`src/rtl/maze_mover.sv`:
```
// maze_mover: incremental player-motion engine with a shared req/ack wall-lookup port.
// Build macro MAZE_MOVER_DIAG_EN additionally accepts diagonal (two orthogonal bit) moves.
module maze_mover #(
  parameter int POS_W      = 11,
  parameter int RC_W       = 5,
  parameter int OFF_W      = 10,
  parameter int STEP       = 2,
  parameter int SPRITE     = 10,
  parameter int START_ROW  = 0,
  parameter int START_COL  = 9,
  parameter int START_XOFF = 34,
  parameter int START_YOFF = 41,
  parameter int START_X    = 394,
  parameter int START_Y    = 41
) (
  input  logic             clk,
  input  logic             rst,
  input  logic             tick,
  input  logic [3:0]       dir,
  input  logic             home,
  input  logic             level_restart,
  input  logic [OFF_W-1:0] tile_w,
  input  logic [OFF_W-1:0] tile_h,
  input  logic [RC_W-1:0]  num_rows,
  input  logic [RC_W-1:0]  num_cols,
  input  logic [OFF_W-1:0] wall_margin,
  output logic             wall_req,
  output logic [RC_W-1:0]  wall_row,
  output logic [RC_W-1:0]  wall_col,
  input  logic             wall_ack,
  input  logic [3:0]       walls,
  output logic [POS_W-1:0] pos_x,
  output logic [POS_W-1:0] pos_y,
  output logic [RC_W-1:0]  cur_row,
  output logic [RC_W-1:0]  cur_col,
  output logic             busy,
  output logic             moved,
  output logic             blocked
);
  // Lookup handshake: wall_req stays high with a stable address until a cycle with wall_ack=1; ack while wall_req=0 is ignored.

  typedef enum logic [1:0] {IDLE, RD_CUR, RD_ADJ, DECIDE} state_e;

  localparam int SW = OFF_W + 2;
  localparam logic [SW-1:0]    STEP_S   = SW'(STEP);
  localparam logic [SW-1:0]    SPR_S    = SW'(SPRITE);
  localparam logic [POS_W-1:0] STEP_P   = POS_W'(STEP);
  localparam logic [RC_W-1:0]  RC_ONE   = RC_W'(1);
  localparam logic [RC_W-1:0]  HOME_ROW = RC_W'(START_ROW);
  localparam logic [RC_W-1:0]  HOME_COL = RC_W'(START_COL);
  localparam logic [OFF_W-1:0] HOME_XO  = OFF_W'(START_XOFF);
  localparam logic [OFF_W-1:0] HOME_YO  = OFF_W'(START_YOFF);
  localparam logic [POS_W-1:0] HOME_X   = POS_W'(START_X);
  localparam logic [POS_W-1:0] HOME_Y   = POS_W'(START_Y);

  state_e           state_q, state_d;
  logic [3:0]       dir_q, dir_d, wc_q, wc_d, wa_q, wa_d;
  logic [RC_W-1:0]  row_q, row_d, col_q, col_d;
  logic [OFF_W-1:0] xoff_q, xoff_d, yoff_q, yoff_d;
  logic [POS_W-1:0] px_q, px_d, py_q, py_d;
  logic             moved_q, moved_d, blocked_q, blocked_d;
`ifdef MAZE_MOVER_DIAG_EN
  logic             axis_q, axis_d, acc_q, acc_d;
`endif

  logic [3:0] act_dir;
`ifdef MAZE_MOVER_DIAG_EN
  // axis_q=0 resolves the vertical component, axis_q=1 the horizontal one.
  assign act_dir = axis_q ? (dir_q & 4'b0110) : (dir_q & 4'b1001);
`else
  assign act_dir = dir_q;
`endif

  logic go_up, go_lf, go_rt, go_dn;
  assign go_up = act_dir[0];
  assign go_lf = act_dir[1];
  assign go_rt = act_dir[2];
  assign go_dn = act_dir[3];

  logic at_edge;
  assign at_edge = (go_up && (row_q == '0)) || (go_dn && (row_q == num_rows - RC_ONE)) ||
                   (go_lf && (col_q == '0)) || (go_rt && (col_q == num_cols - RC_ONE));

  logic [RC_W-1:0] adj_row, adj_col;
  assign adj_row = go_up ? row_q - RC_ONE : (go_dn ? row_q + RC_ONE : row_q);
  assign adj_col = go_lf ? col_q - RC_ONE : (go_rt ? col_q + RC_ONE : col_q);

  assign wall_req = (state_q == RD_CUR) || ((state_q == RD_ADJ) && !at_edge);
  assign wall_row = (state_q == RD_ADJ) ? adj_row : row_q;
  assign wall_col = (state_q == RD_ADJ) ? adj_col : col_q;

  logic [SW-1:0] x_ext, y_ext, tw_ext, th_ext, m_ext;
  assign x_ext  = {2'b00, xoff_q};
  assign y_ext  = {2'b00, yoff_q};
  assign tw_ext = {2'b00, tile_w};
  assign th_ext = {2'b00, tile_h};
  assign m_ext  = {2'b00, wall_margin};

  logic x_cross_r, x_cross_l, y_cross_d, y_cross_u;
  assign x_cross_r = (x_ext + STEP_S) >= tw_ext;
  assign x_cross_l = x_ext < STEP_S;
  assign y_cross_d = (y_ext + STEP_S) >= th_ext;
  assign y_cross_u = y_ext < STEP_S;

  // Margin added on the left side of the compare so a margin wider than the tile cannot underflow.
  logic wall_hit, edge_cross, step_blocked;
  assign wall_hit = (go_up && (wc_q[3] | wa_q[2]) && (y_ext <= m_ext)) ||
                    (go_dn && (wc_q[2] | wa_q[3]) && ((y_ext + SPR_S + m_ext) >= th_ext)) ||
                    (go_lf && (wc_q[1] | wa_q[0]) && (x_ext <= m_ext)) ||
                    (go_rt && (wc_q[0] | wa_q[1]) && ((x_ext + SPR_S + m_ext) >= tw_ext));
  assign edge_cross = at_edge && ((go_up && y_cross_u) || (go_dn && y_cross_d) ||
                                  (go_lf && x_cross_l) || (go_rt && x_cross_r));
  assign step_blocked = wall_hit || edge_cross;

  logic accept;
`ifdef MAZE_MOVER_DIAG_EN
  assign accept = $onehot(dir) || ($onehot(dir & 4'b1001) && $onehot(dir & 4'b0110));
`else
  assign accept = $onehot(dir);
`endif

  always_comb begin
    state_d   = state_q;
    dir_d     = dir_q;
    wc_d      = wc_q;
    wa_d      = wa_q;
    row_d     = row_q;
    col_d     = col_q;
    xoff_d    = xoff_q;
    yoff_d    = yoff_q;
    px_d      = px_q;
    py_d      = py_q;
    moved_d   = 1'b0;
    blocked_d = 1'b0;
`ifdef MAZE_MOVER_DIAG_EN
    axis_d    = axis_q;
    acc_d     = acc_q;
`endif
    unique case (state_q)
      IDLE: begin
        if (tick && accept) begin
          dir_d   = dir;
          state_d = RD_CUR;
`ifdef MAZE_MOVER_DIAG_EN
          axis_d  = ~|(dir & 4'b1001);
          acc_d   = 1'b0;
`endif
        end
      end
      RD_CUR: begin
        if (wall_ack) begin
          wc_d    = walls;
          state_d = RD_ADJ;
        end
      end
      RD_ADJ: begin
        if (at_edge) begin
          wa_d    = 4'b1111;
          state_d = DECIDE;
        end else if (wall_ack) begin
          wa_d    = walls;
          state_d = DECIDE;
        end
      end
      DECIDE: begin
        if (!step_blocked) begin
          if (go_up) begin
            py_d = py_q - STEP_P;
            if (y_cross_u) begin
              row_d  = row_q - RC_ONE;
              yoff_d = OFF_W'(y_ext + th_ext - STEP_S);
            end else begin
              yoff_d = OFF_W'(y_ext - STEP_S);
            end
          end
          if (go_dn) begin
            py_d = py_q + STEP_P;
            if (y_cross_d) begin
              row_d  = row_q + RC_ONE;
              yoff_d = OFF_W'(y_ext + STEP_S - th_ext);
            end else begin
              yoff_d = OFF_W'(y_ext + STEP_S);
            end
          end
          if (go_lf) begin
            px_d = px_q - STEP_P;
            if (x_cross_l) begin
              col_d  = col_q - RC_ONE;
              xoff_d = OFF_W'(x_ext + tw_ext - STEP_S);
            end else begin
              xoff_d = OFF_W'(x_ext - STEP_S);
            end
          end
          if (go_rt) begin
            px_d = px_q + STEP_P;
            if (x_cross_r) begin
              col_d  = col_q + RC_ONE;
              xoff_d = OFF_W'(x_ext + STEP_S - tw_ext);
            end else begin
              xoff_d = OFF_W'(x_ext + STEP_S);
            end
          end
        end
`ifdef MAZE_MOVER_DIAG_EN
        if (!axis_q && |(dir_q & 4'b0110)) begin
          axis_d  = 1'b1;
          acc_d   = !step_blocked;
          state_d = RD_ADJ;
        end else begin
          moved_d   = acc_q | !step_blocked;
          blocked_d = !(acc_q | !step_blocked);
          state_d   = IDLE;
        end
`else
        moved_d   = !step_blocked;
        blocked_d = step_blocked;
        state_d   = IDLE;
`endif
      end
      default: state_d = IDLE;
    endcase
    if (level_restart || home) begin
      state_d   = IDLE;
      row_d     = HOME_ROW;
      col_d     = HOME_COL;
      xoff_d    = HOME_XO;
      yoff_d    = HOME_YO;
      px_d      = HOME_X;
      py_d      = HOME_Y;
      moved_d   = 1'b0;
      blocked_d = 1'b0;
`ifdef MAZE_MOVER_DIAG_EN
      axis_d    = 1'b0;
      acc_d     = 1'b0;
`endif
    end
  end

  always_ff @(posedge clk) begin
    if (!rst) begin
      state_q   <= IDLE;
      dir_q     <= 4'b0000;
      wc_q      <= 4'b0000;
      wa_q      <= 4'b0000;
      row_q     <= HOME_ROW;
      col_q     <= HOME_COL;
      xoff_q    <= HOME_XO;
      yoff_q    <= HOME_YO;
      px_q      <= HOME_X;
      py_q      <= HOME_Y;
      moved_q   <= 1'b0;
      blocked_q <= 1'b0;
`ifdef MAZE_MOVER_DIAG_EN
      axis_q    <= 1'b0;
      acc_q     <= 1'b0;
`endif
    end else begin
      state_q   <= state_d;
      dir_q     <= dir_d;
      wc_q      <= wc_d;
      wa_q      <= wa_d;
      row_q     <= row_d;
      col_q     <= col_d;
      xoff_q    <= xoff_d;
      yoff_q    <= yoff_d;
      px_q      <= px_d;
      py_q      <= py_d;
      moved_q   <= moved_d;
      blocked_q <= blocked_d;
`ifdef MAZE_MOVER_DIAG_EN
      axis_q    <= axis_d;
      acc_q     <= acc_d;
`endif
    end
  end

  assign pos_x   = px_q;
  assign pos_y   = py_q;
  assign cur_row = row_q;
  assign cur_col = col_q;
  assign busy    = (state_q != IDLE);
  assign moved   = moved_q;
  assign blocked = blocked_q;

endmodule

```
`config.mk`:
```
export PLATFORM = asap7
export DESIGN_NAME = maze_mover
export DESIGN_NICKNAME = d
export VERILOG_FILES = /design/src/rtl/maze_mover.sv
export SDC_FILE = /design/constraint.sdc
export NUM_CORES = 1
export LEC_CHECK = 0
export ABC_AREA = 1
export BUFFER_PORTS_ARGS = -buffer_cell BUFx2_ASAP7_75t_R
export CAP_MARGIN = 20
export CORE_ASPECT_RATIO = 0.75
export CORE_MARGIN = 1.2
export CORE_UTILIZATION = 56
export CORNER = BC
export CTS_CLUSTER_DIAMETER = 30
export DETAILED_ROUTE_END_ITERATION = 10
export PLACE_DENSITY_LB_ADDON = 0.12
export SETUP_SLACK_MARGIN = 2.0
export SYNTH_ARGS = -nofsm -noshare
export SYNTH_HDL_FRONTEND = slang
export SYNTH_SLANG_ARGS = --single-unit
```
`constraint.sdc`:
```
# times in ps, capacitances in fF
create_clock -name clk -period 490 [get_ports clk]
set_clock_uncertainty 5 [all_clocks]
set_input_delay 73.5 -clock clk [delete_from_list [all_inputs] [get_ports clk]]
set_output_delay 73.5 -clock clk [all_outputs]
set_load 1 [all_outputs]
```
== Yosys cells after proc, flatten, opt, wreduce, memory -nomap -nowiden ==
Cells that the tools add are included.
Storage, ports and cells
  output and inout port bits: 46
  bits in registers: 68
  input bits: 54
Operators by class
  bitwise operators: 7
  magnitude comparators: 8
  reductions and logical operators: 49
  eq/ne operators: 9
  $add $sub $neg: 27
  mux-type cells: 33
Operators with widths (count)
  two-way mux 10 bit: 8
  two-way mux 5 bit: 14
  two-way mux 11 bit: 4
  subtractor 10 x 2 -> 10 bit, second input constant: 4
  adder 11 x 10 -> 12 bit: 2
  greater-or-equal comparator 12 x 10 -> 1 bit: 2
  adder 10 x 2 -> 11 bit, second input constant: 2
  adder 10 x 4 -> 11 bit, second input constant: 2
  adder 11 x 2 -> 11 bit, second input constant: 2
  greater-or-equal comparator 11 x 10 -> 1 bit: 2
  subtractor 11 x 2 -> 11 bit, second input constant: 2
  adder 10 bit: 2
  <= comparator 10 bit: 2
  less-than comparator 10 x 2 -> 1 bit, second input constant: 2
  subtractor 10 bit: 2
  subtractor 5 x 1 -> 5 bit, second input constant: 4
  logical AND 1 bit: 19
  logical OR 1 bit: 12
  adder 5 x 1 -> 5 bit, second input constant: 2
  equality test 5 bit: 2
  logical NOT 5 bit: 2
  AND reduction 3 bit: 3
  two-way mux 2 bit: 4
  two-way mux 4 bit: 2
  other kinds (16): 31

== Longest topological paths before layout ==
Gate-level depths: netlist (run 1).
  word-level depth: 10
  depth in mapped cells: 26

== Worst setup path before layout (run 1) ==
Ideal clock, no wire load.
  kind: input -> register
  from: in wall_margin[0]
  to: reg yoff_q[6]
  buffers on the path: 2
  cell stages on the path: 25
  data arrival time: 471.4 ps
  setup slack: -1.5 ps
  cells stage by stage: BUFx2 -> INVx1 -> NOR2x1 -> INVx1 -> NOR2x1 -> INVx1 -> FAx1 -> INVx1 -> FAx1 -> INVx1 -> AOI21x1 -> OAI21x1 -> OAI21x1 -> XOR2x2 -> NOR2x1 -> AOI21x1 -> INVx1 -> OAI21x1 -> AOI21x1 -> OAI21x1 -> NOR3x2 -> NAND2x2 -> BUFx6f -> NOR2x1 -> NOR2x2
Between the ends
  cells in the longest elaborated chain, start to end: 9
  elaborated cells on any way between the ends: 16
  classes of those cells: add/sub: 2; order compare: 4; bitwise: 1; reduce/logical: 9
RTL lines
  from (decl): RTL line 26  | input logic [OFF_W-1:0] wall_margin,
  adder 11 x 10 -> 12 bit: RTL line 108  | (go_dn && (wc_q[2] | wa_q[3]) && ((y_ext + SPR_S + m_ext) >= th_ext)) ||
  greater-or-equal comparator 12 x 10 -> 1 bit: RTL line 108
  logical AND 1 bit: RTL line 108
  logical OR 1 bit: RTL line 107  | assign wall_hit = (go_up && (wc_q[3] | wa_q[2]) && (y_ext <= m_ext)) ||
  logical OR 1 bit: RTL line 108
  logical OR 1 bit (*): RTL line 109  | (go_lf && (wc_q[1] | wa_q[0]) && (x_ext <= m_ext)) ||
  logical OR 1 bit (*): RTL line 113  | assign step_blocked = wall_hit || edge_cross;
  inverter 1 bit (no line) (*)
  AND reduction 3 bit (no line) (*)
  to (signal assigned): RTL line 265  | yoff_q <= yoff_d;
  to (decl): RTL line 59  | logic [OFF_W-1:0] xoff_q, xoff_d, yoff_q, yoff_d;
Every way passes the cells marked *; elsewhere a longest branch is shown, timed or not.
A chain may end at the register's enable or synchronous reset.

== Worst setup path after layout (run 1) ==
  from: reg xoff_q[1]
  to: reg yoff_q[5]
Between the ends
  cells in the longest elaborated chain, start to end: 8
  elaborated cells on any way between the ends: 19
  classes of those cells: add/sub: 3; order compare: 4; bitwise: 1; reduce/logical: 11
RTL lines
  from (decl): RTL line 59
  from (signal assigned): RTL line 264  | xoff_q <= xoff_d;
  adder 10 x 4 -> 11 bit, or another cell as far along: RTL line 110  | (go_rt && (wc_q[0] | wa_q[1]) && ((x_ext + SPR_S + m_ext) >= tw_ext));
  adder 11 x 10 -> 12 bit, or another cell as far along: RTL line 110
  greater-or-equal comparator 12 x 10 -> 1 bit, or another cell as far along: RTL line 110
  logical AND 1 bit or logical OR 1 bit (tied branches): RTL line 110, 112
  logical OR 1 bit or logical AND 1 bit (tied branches): RTL line 109, 111
  logical OR 1 bit (*): RTL line 113
  inverter 1 bit (no line) (*)
  AND reduction 3 bit (no line) (*)
Marks and branches as above.

==> results of run 1 <==
==> where the power goes <==
part           internal, mW  switching [mW]  leakage (nW)
sequential            0.203         0.00108          10.3
combinational         0.119           0.143           101
clock                 0.169          0.0923          2.93
total                 0.492           0.237           114
==> flip-flops by register name, indices dropped and copies added, names as in the netlist <==
register,flops
pos_y,10
act_dir,4
yoff_q,10
moved,1
cur_row,5
cur_col,5
pos_x,10
blocked,1
state_q,2
xoff_q,10
wc_q,4
wa_q,4
==> kinds of logic after synthesis <==
| kind of cell | after synthesis | share of synthesized area (%) |
|---|---|---|
| and+or+nand+nor | 481 | 30.53 |
| AOI/OAI and AO/OA | 346 | 25.44 |
| buffers and inverters | 290 | 10.29 |
| xor gates and xnor gates | 154 | 16.27 |
| DFF | 66 | 12.67 |
| adders and majority gates | 42 | 4.733 |
| other | 2 | 0.05760 |
==> cell type report <==
type                    instances  share of cell area, %
clock inverters                 2                 0.2701
well taps                     104                  1.872
multi-input cells            1023                  72.18
inverters                     224                  6.220
repair buffers                121                  5.734
tie cells                       2                0.05401
flip-flops and latches         66                  11.88
clock buffers                  14                  1.791
==> layout by cell type, fill, tap and decap left out, drive strengths merged, types with 2 or more instances in the layout <==
cell,netlist,layout
NOR2,172,172
AOI21,91,91
OR2,5,5
FA,23,23
OAI21,83,83
OA211,17,17
AOI22,6,6
AOI211,2,2
AO21,66,66
OA21,43,43
OA22,2,2
NAND2,195,195
AO32,19,19
AND2,40,40
NOR3,9,9
OR4,3,3
INV,224,225
AO22,9,9
AND3,33,33
NAND3,22,22
MAJ,19,19
XNOR2,44,44
BUF,66,135
DFFHQN,66,66
OAI22,5,5
AO221,2,2
XOR2,110,110
==> critical path: cells and delay by family (launching register included) <==
kind,cells,cell delay [ps]
XOR/XNOR,2,59
adder cells (fa/ha/maj),2,42
flip-flops,1,46
buffers and inverters,5,80
AO/OA/AOI/OAI,7,96
AND/OR/NAND/NOR,6,92
==> per-stage QoR <==
step                      instances  hold WS [ps]  worst slack (ps)  instance area, sq um
after floorplan                1381         34.69             1.749                 151.9
after CTS                      1556         36.93             47.18                 162.0
after detailed placement       1540         36.72             8.104                 158.6
final                          1556         37.02             48.80                 162.0
after global routing           1556         38.03             28.55                 162.0
after global placement         1540         36.53             9.865                 158.6
==> worst min path at each step <==
stage                                    endpoint  depth (start not counted)
after CTS                   pos_x[9]$_SDFFE_PP0P_                          1
after detailed placement    pos_x[9]$_SDFFE_PP0P_                          1
after global placement      pos_x[9]$_SDFFE_PP0P_                          1
final                       pos_x[9]$_SDFFE_PP0P_                          1
after global routing      act_dir[3]$_SDFFE_PN0P_                          2
after floorplan             pos_x[9]$_SDFFE_PP0P_                          1
==> synth_stat cells (all sizes together), types with 23 or more instances <==
master	number
AOI21	91
NOR2	172
AO21	66
XNOR2	44
XOR2	110
NAND2	195
AND2	40
OA21	43
INV	224
BUF	66
FA	23
AND3	33
DFFHQN	66
OAI21	83
==> metal layers <==
metal | global-route usage [%] | vias to the layer above | routed length [microns]
M1 | - | 4458 | -
M3 | 19.25 | 537 | 1363
M6 | 0 | 0 | 0
M4 | 2.804 | 54 | 345
M2 | 29.98 | 6064 | 1451
M5 | 1.386 | 0 | 39
M7 | 0 | - | 0
==> flow_summary.yaml, run 1 <==
place:
  gp_congestion: 0.5794
  hpwl_microns: 2664
  numPortBuffers: 97
detailed_routing:
  drc_errors: 0
  firstDrtPassIters: 4
  drt-initial-drc-count: 153
  wl_per_cell_microns: 2.056
  wirelength_microns: 3199
  via_per_inst: 7.142
  vias: 11113
  ant_nets: 0
synthesis:
  seq_area_frac_synth_pct: 12.67
  syn_nets: 1458
  yosysWarnings: 1
  syn_inst: 1381
  synth_seq_cells: 66
  yosys.area.top_type: "DFFHQNx1"
  synth_cell_type_count: 45
  async_flop_share_pct: 0
  synthTopCellsByArea: "DFFHQNx1 (13%), XOR2x2 (12%), NAND2x1 (10%)"
  synth_top_cell_area_share_pct: 12.67
  synth.avg_cell_area_sq_um: 0.1100
  synth_ff_type: "DFFHQNx1"
  syn_area_sq_um: 151.9
floorplanning:
  core_sq_um: 266.1
  die-height_microns: 16.66
  die_x_microns: 21.42
  rows: 52
  start_util_pct: 57.07
  dieArea_sq_um: 356.8
  ioPinCount: 100
sta:
  setup_viol: 0
  rsz0062_at_grt: "false"
  fin_tns_setup_ps: 0
  slew_violations: 0
  fin_crit_sh_pct: 90.04
  hold_viol: 0
  worstMarginPinSlew_ps: 162.6
  maxSlewHeadroom_pct: 49.18
  max_freq_mhz: 2267
  layout_min_cycle_time_ps: 441.2
cells_and_area:
  drive_gt1_share_pct: 31.96
  regArea_sq_um: 19.25
  final_nets: 1524
  fillCellCount: 1579
  final_core_util_pct: 60.86
  area_growth_pct: 6.653
  multiInputGateArea_sq_um: 116.9
  antenna_cells: 0
critical_path:
  criticalPathCategory: "flip-flop to flip-flop"
  cp-endpoint: "yoff_q[5]$_SDFFE_PP1P_"
  cp.required_ps: 520
  crit_arrival_ps: 471
  rrSetupSlack_ps: 49
  r2r_cells: 22
  r2r_end: "yoff_q[5]$_SDFFE_PP1P_"
  rr_startpoint: "xoff_q[1]$_SDFFE_PP1P_"
  slowest_stage: "DFFHQNx1"
  start_kind: "flip-flop"
  worstPathCellList: "XNOR2x2, NOR2x1, INVx1, FAx1, INVx1, FAx1, INVx1, AOI21x1, OAI21x1, OAI21x1, XOR2x2, NOR2x1, AOI21x1, INVx1, OAI21x1, AOI21x1, OAI21x1, NOR3x2, NAND2x2, BUFx3, NAND2x1, NAND3x1"
  startpoint: "xoff_q[1]$_SDFFE_PP1P_"
  critPathMaxStageDelay_ps: 46
  path_max_fanout: 13
  worst_setup_path_end_kind: "flip-flop"
outcome:
  status: "finished clean"
grt:
  grt_pass1_vias: 10243
  grt_pass1_wl_microns: 5139
  track_usage_pct: 10.95
  grt_start_max_net_pins: 35
  gr-total-overflow: 0
cts:
  clk_latency_ps: 50
  post-cts-setup-buffers: 0
  numCtsBuffers: 9
  cts_resized: 0
  postCtsHoldBufs: 0
  path_clk_slew_ps: 20
  cts_num_sinks: 66
  clockBufferDepth: 2
  cts_tree: "built"
  htree_levels: 3
  clockRootBuffer: "BUFx4"
power_and_ir_drop:
  peakVddDrop_uv: 2343
  power_density_nw_per_um2: 4496
  total_power_uw: 728.2
  p_leak_nw: 113.9
job:
  cap_violations: 0
min_path:
  worstHoldStart: "pos_x[9]$_SDFFE_PP0P_"
  hold_class: "flip-flop to flip-flop"
No activity file was read; power rests on OpenSTA's default activity.
==> inputs of run 2 (changes only) <==
Settings changed: ABC_AREA 1 to not set.
==> run 2 against run 1 <==
- setup slack got worse by 13 ps
- clock-buffer cell count down 5
- sequential share of layout area is 0.45 points higher
- area after synthesis fell by 1.9%
- global-route usage is 0.51 points higher
- first-iteration DRC count increased by 90%
- via count increased by 9.8%
- worst hold slack better by 2.7 ps
- final cell count shrank 7.7%
==> flow_summary.yaml, run 2 <==
outcome:
  status: "finished clean"
critical_path:
  criticalPathCategory: "flip-flop to flip-flop"
  r2r_cells: 17
  start_kind: "flip-flop"
  rrSetupSlack_ps: 35
  worst_setup_path_end_kind: "flip-flop"
  r2r_end: "cur_col[4]$_SDFFE_PP0P_"
  rr_startpoint: "xoff_q[1]$_SDFFE_PP1P_"
  cp.required_ps: 526
  crit_arrival_ps: 491
  path_max_fanout: 27
cts:
  clk_latency_ps: 49
  post-cts-setup-buffers: 0
  htree_levels: 3
  cts_tree: "built"
  postCtsHoldBufs: 0
  cts_resized: 0
  cts_num_sinks: 66
  clockBufferDepth: 2
  path_clk_slew_ps: 19
  numCtsBuffers: 9
  clockRootBuffer: "BUFx4"
detailed_routing:
  vias: 12198
  drt-m2-wl_microns: 1409
  drc_errors: 0
  dr_wl_m4_microns: 389
  drt-initial-drc-count: 290
  wl_per_cell_microns: 2.368
  dr_wl_m3_microns: 1522
  ant_nets: 0
  via_per_inst: 8.494
  firstDrtPassIters: 4
  wirelength_microns: 3401
grt:
  gr-total-overflow: 0
  grt_pass1_wl_microns: 5324
  track_usage_pct: 11.46
  grt_start_max_net_pins: 35
  grt_pass1_vias: 10689
power_and_ir_drop:
  switching_power_uw: 206.0
  p_int_uw: 366.6
  p_comb_share_pct: 38.8
  p_leak_nw: 113.0
  p_clk_share_pct: 25.4
  swShare_pct: 35.97
  total_power_uw: 572.7
  seq_power_share_pct: 35.8
  peakVddDrop_uv: 1790
  power_density_nw_per_um2: 3671
cells_and_area:
  antenna_cells: 0
  final_core_util_pct: 60.47
  final_nets: 1406
  drive_gt1_share_pct: 42.28
  postLayoutCellArea_sq_um: 156.0
  final_common_cell: "INVx1"
  final_cell_mix: "INVx1 (120), XNOR2x2 (116), AO21x1 (99), BUFx2 (97), NAND2x1 (85)"
  layoutNonFillerInstCount: 1436
  area_growth_pct: 4.737
floorplanning:
  die_x_microns: 21.23
  rows: 51
  dieArea_sq_um: 350.8
  ioPinCount: 100
  core_sq_um: 258.0
  start_util_pct: 57.73
  die-height_microns: 16.52
sta:
  slew_violations: 0
  fin_crit_sh_pct: 92.78
  max_freq_mhz: 2200
  fin_tns_setup_ps: 0
  setup_viol: 0
  rsz0062_at_grt: "false"
  maxSlewHeadroom_pct: 55.22
  worstMarginPinSlew_ps: 143.3
  layout_min_cycle_time_ps: 454.6
  hold_viol: 0
min_path:
  worstHoldStart: "walls[0]"
  hold_class: "input pin to flip-flop"
  holdPathEnd: "wc_q[0]$_SDFFE_PN0P_"
  hold_depth: 2
place:
  gp_congestion: 0.5766
  place_area_sq_um: 154.3
  placed_cells: 1420
  numPortBuffers: 97
  hpwl_microns: 2644
job:
  cap_violations: 0
synthesis:
  async_flop_share_pct: 0
  syn_area_sq_um: 149.0
  synthTopCellsByArea: "DFFHQNx1 (13%), XNOR2x2 (12%), AO21x1 (5.8%)"
  yosys.area.top_type: "DFFHQNx1"
  synth.most_common_cell: "INVx1"
  synth_cell_type_count: 46
  seq_area_frac_synth_pct: 12.92
  yosysWarnings: 1
  syn_inst: 1294
  synth_common_cells: "INVx1 (120), XNOR2x2 (116), BUFx2 (100)"
  synth.avg_cell_area_sq_um: 0.1151
  synth_ff_type: "DFFHQNx1"
  synth_top_cell_area_share_pct: 12.92
  synth_seq_cells: 66
  syn_nets: 1371
run 2: cell types whose count changed after synthesis, sizes merged, moves of 60 or more:
cell / change
INV: -103
OAI21: -60
NAND2: -110
OR3: +80
AOI21: -69
NOR2: -137
XNOR2: +74
XOR2: -76
run 2: worst max-delay path, cell delays in order (launching register included):
cell      delay (ps)
DFFHQNx1          47
XNOR2x2           30
OR3x1             24
FAx1              16
INVx1             15
FAx1              53
AOI22x1           19
OA21x2            18
AO21x1            15
MAJx2             22
AOI221x1          13
AO221x1           25
AO32x1            28
NOR3x1            16
OAI21x1           18
BUFx6f            23
NOR2x1            25
OA211x2           25
run 2: logic make-up (layout without fill, tap and decap cells):
family / Yosys count / count (layout) / share of synthesized area (%)
and+or+nand+nor: 439 / 439 / 27.41
AOI/OAI and AO/OA: 361 / 361 / 29.24
buffers and inverters: 231 / 271 / 9.083
xor gates and xnor gates: 152 / 152 / 16.38
DFF: 66 / 66 / 12.92
adders and majority gates: 43 / 43 / 4.913
other: 2 / 2 / 0.05873
run 2: worst max path at each step:
stage                            from                      end  slack [ps]  cells after the start
2_1_floorplan          wall_margin[1]  cur_row[4]$_SDFFE_PP0P_           2                     18
3_3_place_gp           wall_margin[1]  cur_col[4]$_SDFFE_PP0P_         0.4                     18
3_5_place_dp           wall_margin[1]  cur_col[4]$_SDFFE_PP0P_          -4                     18
4_1_cts        xoff_q[1]$_SDFFE_PP1P_  cur_col[4]$_SDFFE_PP0P_          36                     17
5_1_grt        xoff_q[1]$_SDFFE_PP1P_  cur_col[4]$_SDFFE_PP0P_          15                     17
6_report       xoff_q[1]$_SDFFE_PP1P_  cur_col[4]$_SDFFE_PP0P_          35                     17
run 2: layout make-up:
type,instances,area [sq um]
repair buffers,134,10.54
inverters,121,5.307
multi-input cells,995,116.1
tie cells,2,0.08748
fillers,1440,102.0
clock buffers,9,0.9185
flip-flops and latches,66,19.25
clock inverters,7,0.8456
well taps,102,2.974
run 2: layer usage:
layer | vias up | part of all wire, % | global-route usage, %
M2 | 6695 | 41 | 29.87
M4 | 97 | 11 | 2.430
M1 | 4591 | - | -
M7 | - | 0 | 0
M6 | 2 | 0 | 0
M3 | 811 | 45 | 21.28
M5 | 2 | 2.3 | 1.915
run 2: power groups by stage:
stage	combinational (mW)	sequential (mW)	clock [mW]
detailed placement	0.221	0.213	0
floorplan	0.200	0.212	0
global route	0.231	0.205	0.151
finish	0.222	0.205	0.145
CTS	0.222	0.205	0.145
global placement	0.220	0.213	0
run 2: metrics by stage:
step | worst slack [ps] | hold WS [ps]
6_report | 35.37 | 39.74
5_1_grt | 15.38 | 37.23
4_1_cts | 35.72 | 38.17
3_5_place_dp | -3.700 | 49.44
3_3_place_gp | 0.3785 | 49.19
2_1_floorplan | 2.436 | 48.59
==> inputs of run 3 (changes only) <==
Settings changed: GPL_TIMING_DRIVEN set to 0.
==> run 3 against run 2 <==
- first-iteration DRC count decreased by 5.5%
- critical path depth is 2 higher
- design area is 3.4% higher
- non-clock buffer count rose by 67
- critical path type unchanged
- critical endpoint is now yoff_q[0]$_SDFFE_PP1P_
- largest power group unchanged
==> flow_summary.yaml, run 3 (same netlist as run 2, synthesis figures left out) <==
outcome:
  status: "finished clean"
floorplanning:
  die_x_microns: 21.23
  start_util_pct: 57.73
  dieArea_sq_um: 350.8
  core_sq_um: 258.0
  die-height_microns: 16.52
  rows: 51
  ioPinCount: 100
detailed_routing:
  dr_wl_m3_microns: 1696
  drc_errors: 0
  firstDrtPassIters: 4
  wirelength_microns: 3749
  wl_per_cell_microns: 2.494
  drt-m2-wl_microns: 1532
  dr_wl_m4_microns: 437
  ant_nets: 0
  via_per_inst: 8.409
  vias: 12639
  drt-initial-drc-count: 274
sta:
  worstMarginPinSlew_ps: 105.8
  max_freq_mhz: 2121
  fin_tns_setup_ps: 0
  rsz0062_at_grt: "false"
  setup_viol: 0
  fin_crit_sh_pct: 96.23
  layout_min_cycle_time_ps: 471.5
  whs_ps: 36.55
  slew_violations: 0
  maxSlewHeadroom_pct: 66.93
  hold_viol: 0
place:
  hpwl_microns: 2976
  gp_congestion: 0.5809
  numPortBuffers: 78
power_and_ir_drop:
  p_leak_nw: 119.2
  peakVddDrop_uv: 1811
  power_density_nw_per_um2: 3941
cts:
  postCtsHoldBufs: 0
  cts_num_sinks: 66
  clockBufferDepth: 2
  clockRootBuffer: "BUFx4"
  numCtsBuffers: 9
  cts_tree: "built"
  path_clk_slew_ps: 21
  clk_latency_ps: 51
  htree_levels: 3
grt:
  grt_pass1_wl_microns: 5711
  gr-total-overflow: 0
  grt_pass1_vias: 10968
  grt_start_max_net_pins: 20
  track_usage_pct: 12.58
critical_path:
  startpoint: "xoff_q[1]$_SDFFE_PP1P_"
  worst_setup_path_end_kind: "flip-flop"
  crit_arrival_ps: 507
  r2r_cells: 19
  r2r_end: "yoff_q[0]$_SDFFE_PP1P_"
  start_kind: "flip-flop"
  criticalPathCategory: "flip-flop to flip-flop"
  path_max_fanout: 10
  rrSetupSlack_ps: 18
  rr_startpoint: "xoff_q[1]$_SDFFE_PP1P_"
  cp-endpoint: "yoff_q[0]$_SDFFE_PP1P_"
  cp.required_ps: 526
min_path:
  hold_class: "input pin to flip-flop"
cells_and_area:
  final_nets: 1473
  antenna_cells: 0
  final_cell_mix: "BUFx2 (176), INVx1 (120), XNOR2x2 (116), AO21x1 (99), NAND2x1 (85)"
  drive_gt1_share_pct: 45.04
  final_common_cell: "BUFx2"
  area_growth_pct: 8.329
  final_core_util_pct: 62.54
job:
  cap_violations: 0
==> run 3: cell count changes in the layout (fill, tap and decap cells not counted) <==
cell / previous run / this run
BUFx2: 97 / 176
BUFx24: 0 / 2
BUFx3: 33 / 18
BUFx4f: 0 / 1
BUFx6f: 4 / 7
CKINVDCx5p33: 1 / 0
INVx5: 3 / 1
==> run 3: per-layer routing <==
metal	vias up	part of all wire, %	track usage [%]
M7	-	0	0
M6	0	0	0
M5	2	2.2	2.009
M4	98	12	2.134
M3	873	45	23.96
M2	6941	41	32.69
M1	4725	-	-
==> run 3: repair_timing <==
| action | 4_1_cts | 5_1_grt |
|---|---|---|
| endpoints found under the hold margin | 0 | 0 |
| setup buffers | 6 | 7 |
| resized for setup | 8 | 0 |
| pin swaps | 2 | 2 |
| cloned | 0 | 2 |
| endpoints found under the setup margin | 45 | 43 |
==> run 3: critical path, cell delays in order, from the launching register on <==
cell and delay (ps):
DFFHQNx1 41, BUFx3 22, XNOR2x2 30, OR3x1 24, FAx1 17, INVx1 16
FAx1 37, BUFx3 18, AOI22x1 11, OA21x2 17, AO21x1 16, MAJx2 23
AOI221x1 13, AO221x1 24, AO32x1 30, NOR3x1 17, OA21x2 26, BUFx3 28
AND4x1 25, OA21x2 16
==> run 3: worst min path at each step <==
stage,from,endpoint,depth (start not counted)
floorplan,pos_x[10]$_SDFFE_PP0P_,pos_x[10]$_SDFFE_PP0P_,3
global placement,pos_y[10]$_SDFFE_PP0P_,pos_y[10]$_SDFFE_PP0P_,3
detailed placement,pos_y[10]$_SDFFE_PP0P_,pos_y[10]$_SDFFE_PP0P_,3
CTS,walls[3],wc_q[3]$_SDFFE_PN0P_,2
global route,walls[3],wc_q[3]$_SDFFE_PN0P_,2
finish,walls[3],wc_q[3]$_SDFFE_PN0P_,2
==> run 3: cell type report <==
| cell class | instances | area (sq um) |
|---|---|---|
| flip-flops and latches | 66 | 19.25 |
| multi-input cells | 995 | 116.1 |
| clock inverters | 4 | 0.3208 |
| plain buffers | 108 | 8.340 |
| clock buffers | 12 | 1.910 |
| well taps | 102 | 2.974 |
| fillers | 1566 | 96.65 |
| tie cells | 2 | 0.08748 |
| repair buffers | 93 | 7.086 |
| inverters | 121 | 5.307 |
==> run 3: stage by stage <==
stage	power [mW]	area, sq um	instances	setup WS (ps)
floorplan	0.4120	149.0	1294	2.436
global placement	0.4421	157.6	1474	-53.50
detailed placement	0.4434	157.6	1474	-53.64
CTS	0.6324	160.6	1495	7.137
global route	0.6491	161.4	1503	2.246
finish	0.6360	161.4	1503	18.49
==> run 3: power by group <==
group | internal (mW) | switching, mW
sequential | 0.203 | 0.000361
clock | 0.108 | 0.0890
combinational | 0.115 | 0.120
total | 0.426 | 0.210
